## config.mk

```make
export PLATFORM = asap7
export DESIGN_NAME = mdu32_flat
export DESIGN_NICKNAME = d
export VERILOG_FILES = /design/src/rtl/mdu32_if.sv /design/src/rtl/mdu32.sv /design/src/flat_wrapper.sv
export SDC_FILE = /design/constraint.sdc
export NUM_CORES = 1
export LEC_CHECK = 0
export BUFFER_PORTS_ARGS = -buffer_cell BUFx2_ASAP7_75t_R
export CORE_MARGIN = 1
export CORE_UTILIZATION = 60
export CORNER = BC
export DETAILED_ROUTE_END_ITERATION = 8
export GPL_TIMING_DRIVEN = 0
export PLACE_DENSITY = 0.81
export SLEW_MARGIN = 20
export SYNTH_ARGS = -nofsm -noshare
export SYNTH_HDL_FRONTEND = slang
export SYNTH_SLANG_ARGS = --single-unit
export TNS_END_PERCENT = 20
```

## constraint.sdc

```tcl
# times in ps, capacitances in fF
create_clock -name clock -period 435 [get_ports clock]
set_input_delay 0 -clock clock [delete_from_list [all_inputs] [get_ports clock]]
set_output_delay 0 -clock clock [all_outputs]
set_load 1 [all_outputs]
```

## src/rtl/mdu32_if.sv

```systemverilog
// Request/response bundle between the decoder/fetch side and the multiply/divide unit.
// The master drives the operation and MT writes; the slave returns HI/LO and status.
interface mdu32_if;
   logic        start;
   logic [1:0]  op;
   logic [31:0] operand_a;
   logic [31:0] operand_b;
   logic        mthi_we;
   logic        mtlo_we;
   logic [31:0] wdata;
   logic [31:0] hi;
   logic [31:0] lo;
   logic        busy;
   logic        done;

   modport master (output start, op, operand_a, operand_b, mthi_we, mtlo_we, wdata,
                   input  hi, lo, busy, done);
   modport slave  (input  start, op, operand_a, operand_b, mthi_we, mtlo_we, wdata,
                   output hi, lo, busy, done);
endinterface

```

## src/rtl/mdu32.sv

```systemverilog
// Iterative 32-bit multiply/divide unit with HI/LO: shift-add multiply and restoring
// divide on operand magnitudes, one bit per cycle, sign fix-up in a final cycle.
module mdu32 (
   input  logic   clock,
   input  logic   reset,
   mdu32_if.slave bus
);
   typedef enum logic [1:0] {IDLE, CALC, FIX} state_t;

   state_t      state_q;
   logic [4:0]  cnt_q;
   logic [1:0]  op_q;
   logic        sign_a_q, sign_b_q, divz_q, done_q;
   logic [31:0] a_orig_q, b_q, rem_q, hi_q, lo_q;
   logic [63:0] acc_q;

   // Launch-time operand conditioning (op[0]=0 selects the signed variants)
   logic        sa_d, sb_d;
   logic [31:0] mag_a_d, mag_b_d;
   assign sa_d    = ~bus.op[0] & bus.operand_a[31];
   assign sb_d    = ~bus.op[0] & bus.operand_b[31];
   assign mag_a_d = sa_d ? -bus.operand_a : bus.operand_a;
   assign mag_b_d = sb_d ? -bus.operand_b : bus.operand_b;

   // Multiply step: acc[63:32] accumulates, acc[31:0] shifts out multiplier bits
   logic [32:0] mul_sum_d;
   assign mul_sum_d = {1'b0, acc_q[63:32]} + {1'b0, (acc_q[0] ? b_q : 32'd0)};

   // Divide step: acc[31:0] shifts dividend out and quotient in
   logic [32:0] shifted_d, diff_d;
   logic        qbit_d;
   logic [31:0] rem_d;
   assign shifted_d = {rem_q, acc_q[31]};
   assign diff_d    = shifted_d - {1'b0, b_q};
   assign qbit_d    = ~diff_d[32];
   assign rem_d     = qbit_d ? diff_d[31:0] : shifted_d[31:0];

   logic [63:0] acc_d;
   assign acc_d = op_q[1] ? {acc_q[63:32], acc_q[30:0], qbit_d}
                          : {mul_sum_d, acc_q[31:1]};

   // Sign correction for writeback
   logic        neg_res;
   logic [63:0] prod_d;
   logic [31:0] quot_d, remf_d, hi_fix_d, lo_fix_d;
   assign neg_res = sign_a_q ^ sign_b_q;
   assign prod_d  = (op_q == 2'b00 && neg_res) ? -acc_q : acc_q;
   assign quot_d  = (op_q == 2'b10 && neg_res) ? -acc_q[31:0] : acc_q[31:0];
   assign remf_d  = (op_q == 2'b10 && sign_a_q) ? -rem_q : rem_q;

   always_comb begin
      hi_fix_d = prod_d[63:32];
      lo_fix_d = prod_d[31:0];
      if (op_q[1]) begin
         hi_fix_d = divz_q ? a_orig_q : remf_d;
         lo_fix_d = divz_q ? 32'hFFFF_FFFF : quot_d;
      end
   end

   always_ff @(posedge clock) begin
      if (reset) begin
         state_q  <= IDLE;
         cnt_q    <= 5'd0;
         op_q     <= 2'b00;
         sign_a_q <= 1'b0;
         sign_b_q <= 1'b0;
         divz_q   <= 1'b0;
         done_q   <= 1'b0;
         a_orig_q <= 32'd0;
         b_q      <= 32'd0;
         rem_q    <= 32'd0;
         acc_q    <= 64'd0;
         hi_q     <= 32'd0;
         lo_q     <= 32'd0;
      end else begin
         done_q <= 1'b0;
         case (state_q)
            IDLE: begin
               if (bus.mthi_we) hi_q <= bus.wdata;
               if (bus.mtlo_we) lo_q <= bus.wdata;
               if (bus.start) begin
                  op_q     <= bus.op;
                  sign_a_q <= sa_d;
                  sign_b_q <= sb_d;
                  divz_q   <= bus.op[1] & (bus.operand_b == 32'd0);
                  a_orig_q <= bus.operand_a;
                  b_q      <= mag_b_d;
                  acc_q    <= {32'd0, mag_a_d};
                  rem_q    <= 32'd0;
                  cnt_q    <= 5'd0;
                  state_q  <= CALC;
               end
            end
            CALC: begin
               acc_q <= acc_d;
               if (op_q[1]) rem_q <= rem_d;
               cnt_q <= cnt_q + 5'd1;
               if (cnt_q == 5'd31) state_q <= FIX;
            end
            FIX: begin
               hi_q    <= hi_fix_d;
               lo_q    <= lo_fix_d;
               done_q  <= 1'b1;
               state_q <= IDLE;
            end
            default: state_q <= IDLE;
         endcase
      end
   end

   assign bus.hi   = hi_q;
   assign bus.lo   = lo_q;
   assign bus.busy = (state_q != IDLE);
   assign bus.done = done_q;
endmodule

```

## src/flat_wrapper.sv

```systemverilog
// flat-port wrapper written by rule: the top's interface ports become plain ports
module mdu32_flat 
  (clock, reset, bus_start, bus_op, bus_operand_a, bus_operand_b, bus_mthi_we, bus_mtlo_we, bus_wdata, bus_hi, bus_lo, bus_busy, bus_done);
  mdu32_if bus_i ();
  input  logic clock;
  input  logic reset;
  input wire logic [$bits(bus_i.start)-1:0] bus_start;
  input wire logic [$bits(bus_i.op)-1:0] bus_op;
  input wire logic [$bits(bus_i.operand_a)-1:0] bus_operand_a;
  input wire logic [$bits(bus_i.operand_b)-1:0] bus_operand_b;
  input wire logic [$bits(bus_i.mthi_we)-1:0] bus_mthi_we;
  input wire logic [$bits(bus_i.mtlo_we)-1:0] bus_mtlo_we;
  input wire logic [$bits(bus_i.wdata)-1:0] bus_wdata;
  output wire logic [$bits(bus_i.hi)-1:0] bus_hi;
  output wire logic [$bits(bus_i.lo)-1:0] bus_lo;
  output wire logic [$bits(bus_i.busy)-1:0] bus_busy;
  output wire logic [$bits(bus_i.done)-1:0] bus_done;
  assign bus_i.start = bus_start;
  assign bus_i.op = bus_op;
  assign bus_i.operand_a = bus_operand_a;
  assign bus_i.operand_b = bus_operand_b;
  assign bus_i.mthi_we = bus_mthi_we;
  assign bus_i.mtlo_we = bus_mtlo_we;
  assign bus_i.wdata = bus_wdata;
  assign bus_hi = bus_i.hi;
  assign bus_lo = bus_i.lo;
  assign bus_busy = bus_i.busy;
  assign bus_done = bus_i.done;
  mdu32 u_core (.clock(clock), .reset(reset), .bus(bus_i));
endmodule
```

==> metrics.md, run 1 <==
| Metric | Value |
|---|---|
| CORE AREA | 495 µm² |
| Final Max Slew Viols | 0 |
| Endpoints failing setup | 0 |
| Mapped Area | roughly 300 µm² |
| Postcts setup bufs | 0 |
| Die area | approximately 590 µm² |
| Fillers | between 2,000 and 2,500 |
| Worst Reg-to-Reg Cells | 13 |
| IO Pins | between 150 and 200 |
| Synth area leader | DFFHQNx1 |
| Area grow syn2layout | 16.6% |
| Peak VDD IR | roughly 0.0037 V |
| Number of buffers created by CTS | 15 |
| CTS tree | done |
| CP Class | flop to flop |
| DR WL/cell | roughly 2.9 µm |
| Tmin final | 410 ps |
| CP cell instances | BUFx3, AND5x1, AND4x1, AND5x1, AND5x1, AND4x1, AND4x1, AO21x1, XNOR2x2, AO21x1, OA211x2, AO21x1, BUFx2 |
| R2R setup slack | 25 ps |
| Initial Utilization | 60.7% |
| Storage element area | between 60 and 70 µm² |
| Worst-case clock skew | around 6.5 ps |
| Post-layout nets | about 3,200 |
| Lkg Pwr | 245 nW |
| PnR Total Power | 2.58 mW |
| M3 Routed Length | between 4000 and 5000 µm |
| Num Clock Sinks | 237 |
| Syn avg cell area | 0.120 µm² |
| Cts hold-fix bufs | ~380 |
| Antenna-violating nets left | 0 |
| DP HPWL | ~7100 µm |
| Max cap viols | 0 |
| Synth warn | 1 |
| Final Hold Viols | 0 |
| Yosys top cell area share | 23.0% |
| M2 WL | between 2000 and 3000 µm |
| Critical Path End Type | flop |
| Status | finished, final reports clean |
| Rows | between 80 and 90 |
| Multi-input logic area | 206 µm² |
| Post_cts resized | 0 |
| PD cells | 7370 nW/µm² |
| DR iter-0 viols | 742 |
| Grt ovf | 0 |
| Worst-skew pair later-pin latency | 67 ps |
| Arrival time worst endpoint | about 470 ps |
| Primary FF master, synth | DFFHQNx1 |
| Critical path origin | u_core.rem_q[0] |
| Slowest CP cell | DFFHQNx1 |
| WP data required | 497 ps |
| Hold path depth | 7 |
| Clk pin slew, worst setup/hold paths | approximately 15 ps |
| First-pass detailed-route iteration total | 4 |
| Max Freq | 2440 MHz |
| Largest net degree at the start of global routing | 23 |
| Period utilisation layout | between 90 and 100% |
| Die Ht | 24.4 µm |
| Sum Neg Setup Slack | 0 ps |
| Syn nets | 2,614 |
| GRT Total Usage | 18.4% |
| Hold WC Path Type | input pin to flop |
| Worst setup margin | 24.8 ps |
| Crit Path Max Fanout | 8 |
| Max_slew headroom | between 70 and 80% |
| CTS H-Tree Depth | 1 |
| Seq/Total Area, Yosys | 23.0% |
| DP Worst Slack | roughly 48 ps |
| Die Span X | 24.4 µm |
| Syn Inst Count | 2,510 |
| Vias in the first global route | 24,300 |
| Global placement routability congestion | 0.662 |
| Port bufs | 167 |
| RR Startpoint | u_core.rem_q[0] |
| Detailed Route WL | 9350 µm |
| Clk buf depth | 3 |
| Share of layout cells above drive strength 1 | 52.3% |
| Top-count cell post-synth | AO21x1 |
| Async S/R FF share, synth | 0% |
| WL M4 | 1570 µm |
| Synth Register Bits | 237 |
| First-pass GRT wire length | 13,600 µm |
| Detailed-route DRC error count | 0 |
| Hold_ws | 0.979 ps |
| CP max stage delay | 46 ps |
| RSZ-0062 raised after global routing | no |
| Utilization after layout | ~70% |
| Startpoint types | flop |
| Clock root buffer | BUFx8 |
| Synth area leaders | DFFHQNx1 (23%), XNOR2x2 (13%), AO21x1 (7.6%) |
| Hold path start | bus_wdata[15] |
| Synth cell types | 40 |
| Detailed-route via count | 27,500 |
| Post-synth top cells | AO21x1 (262), DFFHQNx1 (237), XNOR2x2 (237) |
| Antenna diodes | 0 |
| Slew @ Worst Pin | 79.0 ps |
| Vias per cell | roughly 8.5 |
[path summary, 6_finish.rpt]
kind | to
worst max register to register | u_core.bus.hi[28]
worst min register to register | u_core.rem_q[19]
worst max-delay path | u_core.bus.hi[28]
worst min-delay path | u_core.bus.lo[15]
[layer usage]
metal  vias up  GRT usage (%)  share of wire (%)
M7           -              0                  0
M3        2683           38.2                 48
M6           0              0                  0
M1        9893              -                  -
M5           4           4.78                4.2
M2       14600           40.1                 31
M4         340           6.21                 17
[kinds of logic (layout without fill, tap and decap cells)]
| group | count (synthesis) | in the layout | share of synthesized area, % |
|---|---|---|---|
| DFF | 237 | 237 | 23.0 |
| buffers and inverters | 425 | 992 | 8.33 |
| AOI/OAI and AO/OA | 752 | 752 | 28.1 |
| xor gates and xnor gates | 286 | 286 | 15.3 |
| and+or+nand+nor | 758 | 758 | 23.0 |
| adders and majority gates | 52 | 52 | 2.29 |
[metrics by stage]
step,instance area (µm²),instances
after detailed placement,318,2841
final,350,3241
after CTS,350,3241
after global placement,318,2841
after global routing,350,3241
after floorplan,301,2510
[state kept, by name, summed over array words and instances (netlist names)]
register,flops
u_core.cnt_q,5
u_core.divz_q,1
u_core.a_orig_q,32
u_core.b_q,32
u_core.bus.lo,32
u_core.op_q,2
u_core.sign_b_q,1
u_core.state_q,2
u_core.rem_q,32
u_core.bus.hi,32
u_core.bus.done,1
u_core.sign_a_q,1
u_core.acc_q,64
[cells in the final DEF, fill, tap and decap left out, types with 47 or more instances in the layout]
cell type  instances
INVx1            208
MAJx2             51
XOR2x2            47
AND3x1            87
NOR2x1           123
AO32x1            51
DFFHQNx1         237
OA21x2            96
AO21x1           262
OA211x2          130
BUFx2            755
NAND2x1          115
AO221x1           51
XNOR2x2          237
AND2x2           162
OAI22x1           49
OR3x1             82
OR2x2             78
[where the power goes]
part / internal [mW] / switching [mW] / leakage, nW
Clock: 0.325 / 0.314 / 5.18
Combinational: 0.528 / 0.471 / 202
Sequential: 0.894 / 0.0519 / 38.4
Total: 1.75 / 0.838 / 245
[cell type report]
class / instances / area share [%]
well taps: 164 / 1.36
inverters: 208 / 2.60
clock buffers: 20 / 1.44
multi-input cells: 1848 / 58.9
flip-flops and latches: 237 / 19.7
repair buffers: 543 / 11.3
clock inverters: 4 / 0.104
plain buffers: 217 / 4.55
[worst max-delay path: cells and delay by family (launching register included)]
| family | cells | cell delay (ps) |
|---|---|---|
| compound gates | 4 | 79 |
| xor+xnor | 1 | 25 |
| buf+inv | 2 | 36 |
| flops | 1 | 46 |
| simple gates | 6 | 214 |
No activity file was read; power rests on OpenSTA's default activity.
==> run 2, diff against run 1 <==
Settings changed: ABC_AREA from default to 1.
==> metrics.md, run 2 <==
| Metric | Value |
|---|---|
| DP Cell Count | approximately 3,500 |
| Initial Utilization | 60.9% |
| PD cells | 6770 nW/µm² |
| Slew @ Worst Pin | 80.4 ps |
| RSZ-0062 raised after global routing | no |
| Largest net degree at the start of global routing | 26 |
| IO Pins | 169 |
| M2 WL | 3310 µm |
| Commonest non-fill, non-tap cell in the layout | BUFx2 |
| Vias per cell | around 8 |
| Largest family of logic cells by synthesized area | compound AO/OA/AOI/OAI gates |
| Synth cell types | 48 |
| Die Span X | 26.1 µm |
| Crit Path Max Fanout | 10 |
| Max Freq | approximately 3200 MHz |
| Storage element area | just under 70 µm² |
| Synth Register Bits | 237 |
| Adder-cell share of the synthesized area | less than 1% |
| DP Worst Slack | 134 ps |
| Die Ht | between 20 and 30 µm |
| Fin cells | a little under 4,000 |
| DP HPWL | 8400 µm |
| Mapped Area | 347 µm² |
| Tmin final | 311 ps |
| Simple-gate portion of the synthesized area | 29.2% |
| First-pass GRT wire length | around 16,000 µm |
| Postcts setup bufs | 0 |
| CP Class | flop to flop |
| Hold WC Path Type | input pin to flop |
| Compound-cell area share of the yosys netlist | 35.0% |
| Num Clock Sinks | 237 |
| Syn Inst Count | 3,124 |
| CTS H-Tree Depth | 1 |
| Share of layout cells above drive strength 1 | roughly 38% |
| Seq/Total Area, Yosys | 19.9% |
| Top-count cell post-synth | INVx1 |
| Fillers | 2,789 |
| Number of buffers created by CTS | 15 |
| DR WL/cell | 2.72 µm |
| Antenna diodes | 0 |
| Max reg flops | 64 |
| Yosys top cell area share | 19.9% |
| Hold_ws | 1.30 ps |
| Critical Path End Type | flop |
| Post-layout nets | 3,823 |
| Worst Reg-to-Reg Cells | 15 |
| Final Hold Viols | 0 |
| Biggest register | u_core.acc_q |
| Antenna-violating nets left | 0 |
| Lkg Pwr | 271 nW |
| Commonest non-fill, non-tap cells in the layout | BUFx2 (717), INVx1 (395), NAND2x1 (369) |
| WL M4 | between 1500 and 2000 µm |
| Grt ovf | 0 |
| Final Max Slew Viols | 0 |
| Primary FF master, synth | DFFHQNx1 |
| Hold path depth | 6 |
| Detailed-route via count | 31,400 |
| Synth area leader | DFFHQNx1 |
| Status | finished, final reports clean |
| Worst-case clock skew | 7.61 ps |
| Port bufs | 165 |
| Worst R2R End | u_core.rem_q[27] |
| Syn nets | 3,228 |
| Global placement routability congestion | about 0.69 |
| CORE AREA | 571 µm² |
| WP data required | between 400 and 500 ps |
| Utilization after layout | 70.2% |
| GRT Total Usage | between 10% and 20% |
| Worst-skew pair later-pin latency | 68 ps |
| Worst setup margin | 124 ps |
| Async S/R FF share, synth | 0% |
| First-pass detailed-route iteration total | 4 |
| Area grow syn2layout | 15.4% |
| Post-synthesis xor/xnor area fraction | 6.47% |
| CTS tree | done |
| R2R setup slack | 124 ps |
| Synth warn | 1 |
| Detailed Route WL | between 10,000 and 15,000 µm |
| Synth area leaders | DFFHQNx1 (20%), AOI21x1 (12%), NAND2x1 (9.3%) |
| RR Startpoint | u_core.acc_q[31] |
| Rows | 88 |
| Clk pin slew, worst setup/hold paths | around 21 ps |
| Max_slew headroom | about three quarters |
| Arrival time worst endpoint | 361 ps |
| Hold path start | bus_operand_a[19] |
| Detailed-route DRC error count | 0 |
| Endpoints failing setup | 0 |
| Sum Neg Setup Slack | 0 ps |
| Peak VDD IR | 0.00380 V |
| Max cap viols | 0 |
| Clock root buffer | BUFx8 |
| Vias in the first global route | between 20,000 and 30,000 |
| Multi-input logic area | 246 µm² |
| Syn avg cell area | approximately 0.11 µm² |
| Clk buf depth | 3 |
| Post-synth top cells | INVx1 (395), NAND2x1 (369), AOI21x1 (351) |
| Die area | 679 µm² |
| Startpoint types | flop |
| Period utilisation layout | 71.4% |
| Worst hold path endpoint | u_core.a_orig_q[19] |
| M3 Routed Length | 5160 µm |
| DR iter-0 viols | 640 |
run 2: cell types whose count changed in the layout (fill, tap and decap cells not counted), sizes merged, moves of 138 or more:
cell and change:
NAND2 +266, XNOR2 -188, AOI21 +320, INV +197, OAI21 +138, NOR2 +148
run 2: where the power goes:
| part | total (mW) | internal, mW | switching [mW] |
|---|---|---|---|
| clock network | 0.680 | 0.347 | 0.332 |
| logic | 1.10 | 0.484 | 0.611 |
| registers | 0.938 | 0.886 | 0.0515 |
run 2: layer usage:
| metal | GRT usage (%) | share of wire [%] | vias to the layer above |
|---|---|---|---|
| M7 | 0.0661 | 0.056 | - |
| M6 | 0.0461 | 0.094 | 4 |
| M5 | 3.57 | 3.1 | 10 |
| M4 | 7.14 | 17 | 294 |
| M3 | 38.2 | 48 | 2802 |
| M2 | 39.8 | 31 | 16800 |
| M1 | - | - | 11500 |
run 2: repair_timing:
action	CTS	global route
endpoints found under the hold margin	173	0
hold buffers	413	0
gates resized for setup	0	0
run 2: how the worst max path moves through the flow:
| stage | startpoint | end | slack, ps | depth (start not counted) |
|---|---|---|---|---|
| after floorplan | u_core.acc_q[31] | u_core.acc_q[0] | 161 | 14 |
| after global placement | u_core.acc_q[31] | u_core.acc_q[0] | 135 | 14 |
| after detailed placement | u_core.acc_q[31] | u_core.acc_q[0] | 134 | 14 |
| after CTS | u_core.acc_q[31] | u_core.rem_q[27] | 134 | 15 |
| after global routing | u_core.acc_q[31] | u_core.rem_q[29] | 119 | 15 |
| final | u_core.acc_q[31] | u_core.rem_q[27] | 124 | 15 |
run 2: critical path: stages (launching register included):
cell and delay, ps:
DFFHQNx1 34, BUFx2 25, NAND2x1 20, INVx1 12, FAx1 25, NAND2x1 12
AOI21x1 17, NAND2x1 14, AOI21x1 17, OAI21x1 10, NAND2x1 13, XOR2x2 31
BUFx4f 25, NAND2x1 15, NAND2x1 9, AOI21x1 10
run 2: kinds of logic after synthesis:
| logic type | after synthesis |
|---|---|
| AOI/OAI and AO/OA | 1110 |
| and+or+nand+nor | 1059 |
| buffers and inverters | 575 |
| DFF | 237 |
| xor gates and xnor gates | 139 |
| adders and majority gates | 4 |
run 2: area by class of cell:
cell class	instances	share of cell area, %
multi-input combinational	2312	61.4
sequential	237	17.2
timing repair buffer	578	10.5
inverter	406	4.49
buffer	169	3.53
clock buffer	19	1.29
tap	176	1.28
clock inverter	5	0.251
run 2: per-stage QoR:
step,area (µm²),power (mW)
after floorplan,347,1.77
after global placement,365,1.93
after detailed placement,365,1.94
after CTS,401,2.68
after global routing,401,2.75
final,401,2.71
==> run 3, diff against run 2 <==
Settings changed: ABC_AREA 1 to 0, CORE_UTILIZATION 60 to 56, PLACE_DENSITY 0.81 to 0.8.
Clock period 435 ps to 270 ps, I/O delays scaled along.
==> metrics.md, run 3 (same netlist as run 1, synthesis figures left out) <==
| Metric | Value |
|---|---|
| Status | finished with violations |
| Failing checks | negative setup slack |
| CP max stage delay | about 41 ps |
| Top Family by Delay on Critical Path | simple AND/OR/NAND/NOR gates |
| Final Hold Viols | 0 |
| DR WL/cell | slightly below 3 µm |
| Antenna diodes | 0 |
| CORE AREA | 530 µm² |
| Detailed-route DRC error count | 0 |
| Crit Path Max Fanout | 7 |
| Area grow syn2layout | 20.3% |
| Crit path buf inv count | 2 |
| Commonest non-fill, non-tap cell in the layout | BUFx2 |
| Lkg Pwr | roughly 260 nW |
| Hold WC Path Type | input pin to flop |
| Number of buffers created by CTS | 15 |
| Slew @ Worst Pin | 77.6 ps |
| Die Span X | 25.2 µm |
| DP HPWL | 7070 µm |
| Global placement routability congestion | 0.667 |
| Hold path start | bus_wdata[15] |
| RR Startpoint | u_core.acc_q[0] |
| Max reg flops | 64 |
| Commonest non-fill, non-tap cells in the layout | BUFx2 (724), AO21x1 (257), XNOR2x2 (237) |
| Die Ht | ~25 µm |
| Post-layout nets | approximately 3,200 |
| PnR Total Power | approximately 4.3 mW |
| Startpoint types | flop |
| IO Pins | 169 |
| Detailed-route via count | 27,900 |
| Num Clock Sinks | 237 |
| CTS tree | done |
| Clk buf depth | 3 |
| Arrival time worst endpoint | 395 ps |
| Initial Utilization | 56.7% |
| Largest net degree at the start of global routing | 26 |
| Clk pin slew, worst setup/hold paths | around 20 ps |
| Rows | 85 |
| DR iter-0 viols | 613 |
| Worst-case clock skew | 8.00 ps |
| Port bufs | 167 |
| CTS H-Tree Depth | 1 |
| Max Freq | 2940 MHz |
| Slowest CP cell | DFFHQNx1 |
| Final Max Slew Viols | 0 |
| GRT Total Usage | 17.3% |
| Max_slew headroom | between 70% and 80% |
| WP data required | approximately 330 ps |
| RSZ-0062 raised after global routing | yes |
| Peak VDD IR | 0.00590 V |
| Clock root buffer | BUFx8 |
| Worst setup margin | -69.9 ps |
| Antenna-violating nets left | 0 |
| PD cells | 11,900 nW/µm² |
| Grt ovf | 0 |
| Biggest register | u_core.acc_q |
| Share of layout cells above drive strength 1 | between 50% and 60% |
| Endpoints failing setup | 102 |
| Detailed Route WL | between 9000 and 10,000 µm |
| CP cell instances | BUFx6f, AND5x2, AND5x2, AND4x2, BUFx3, AND2x4, AND5x2, AND3x4, AND5x1, AO21x1, XOR2x2, AO222x2 |
| CP Class | flop to flop |
| Most frequent CP cell | AND5x2 |
| Vias in the first global route | approximately 25,000 |
| Tmin final | approximately 340 ps |
| Worst-skew pair later-pin latency | between 60 and 70 ps |
| Critical path origin | u_core.acc_q[0] |
| Vias per cell | approximately 8.4 |
| Critical Path End Type | flop |
| First-pass detailed-route iteration total | 4 |
| Sum Neg Setup Slack | -4418 ps |
| Period utilisation layout | 126% |
| First-pass GRT wire length | 13,800 µm |
| Die area | about 630 µm² |
| Max cap viols | 0 |
-- run 3: changes by cell type in the layout (fill, tap and decap cells not counted), moves of 56 or more --
cell | previous run | this run
INVx1 | 395 | 202
OA21x2 | 212 | 96
OR2x2 | 22 | 78
NAND2x1 | 369 | 115
AOI21x1 | 351 | 31
NOR2x1 | 237 | 123
OR3x1 | 5 | 82
OAI21x1 | 169 | 31
BUFx3 | 11 | 68
OA211x2 | 7 | 130
XNOR2x2 | 40 | 237
-- run 3: repair_timing --
item                                    4_1_cts  5_1_grt
cloned                                        1        0
endpoints found under the setup margin      107      107
pin swaps                                    62       45
hold buffers                                365        0
setup buffers                                44       25
hold endpoints to repair                    178        0
gates resized for setup                      61       28
-- run 3: cell type report --
type                       instances  area, µm²
timing repair buffer             602       45.4
fill                            2500        169
multi-input combinational       1848        209
clock buffer                      20       5.42
clock inverter                     6      0.875
tap                              170       4.96
inverter                         208       9.21
buffer                           217       17.9
sequential                       237       69.2
-- run 3: worst reg2reg max path: stages, from the launching register on --
cell	delay (ps)
DFFHQNx1	41
BUFx6f	18
AND5x2	33
AND5x2	26
AND4x2	36
BUFx3	18
AND2x4	14
AND5x2	28
AND3x4	26
AND5x1	29
AO21x1	15
XOR2x2	24
AO222x2	20
-- run 3: where the power goes --
| group | internal, mW | switching [mW] |
|---|---|---|
| Clock | 0.586 | 0.535 |
| Sequential | 1.44 | 0.0827 |
| Combinational | 0.891 | 0.777 |
-- run 3: worst paths after layout --
| check | end | slack, ps | cells past startpoint |
|---|---|---|---|
| worst max register to register | u_core.bus.hi[31] | -70 | 12 |
| worst max-delay path | u_core.bus.hi[31] | -70 | 12 |
| worst min register to register | u_core.rem_q[19] | 43 | 1 |
| worst min-delay path | u_core.bus.lo[15] | 3 | 7 |
-- run 3: routing by layer --
metal / part of all wire [%] / vias to the layer above / global-route usage [%] / wire length (µm)
M7: 0 / - / 0 / 0
M6: 0.16 / 0 / 0 / 15
M5: 3.4 / 11 / 3.67 / 324
M4: 16 / 315 / 5.55 / 1550
M3: 49 / 2796 / 36.6 / 4690
M2: 31 / 14800 / 37.9 / 2950
M1: - / 10000 / - / -
-- run 3: stage by stage --
step / util [%] / instances / area (µm²) / setup WS [ps] / hold slack [ps]
after floorplan: - / 2510 / 302 / -66.7 / 11.1
after detailed placement: 60.2 / 2847 / 320 / -89.3 / 25.9
after CTS: 67.5 / 3283 / 358 / -63.6 / 0.289
final: 68.2 / 3308 / 362 / -69.9 / 2.83
after global routing: 68.2 / 3308 / 362 / -71.8 / 1.17
after global placement: 60.2 / 2847 / 320 / -86.3 / 25.4
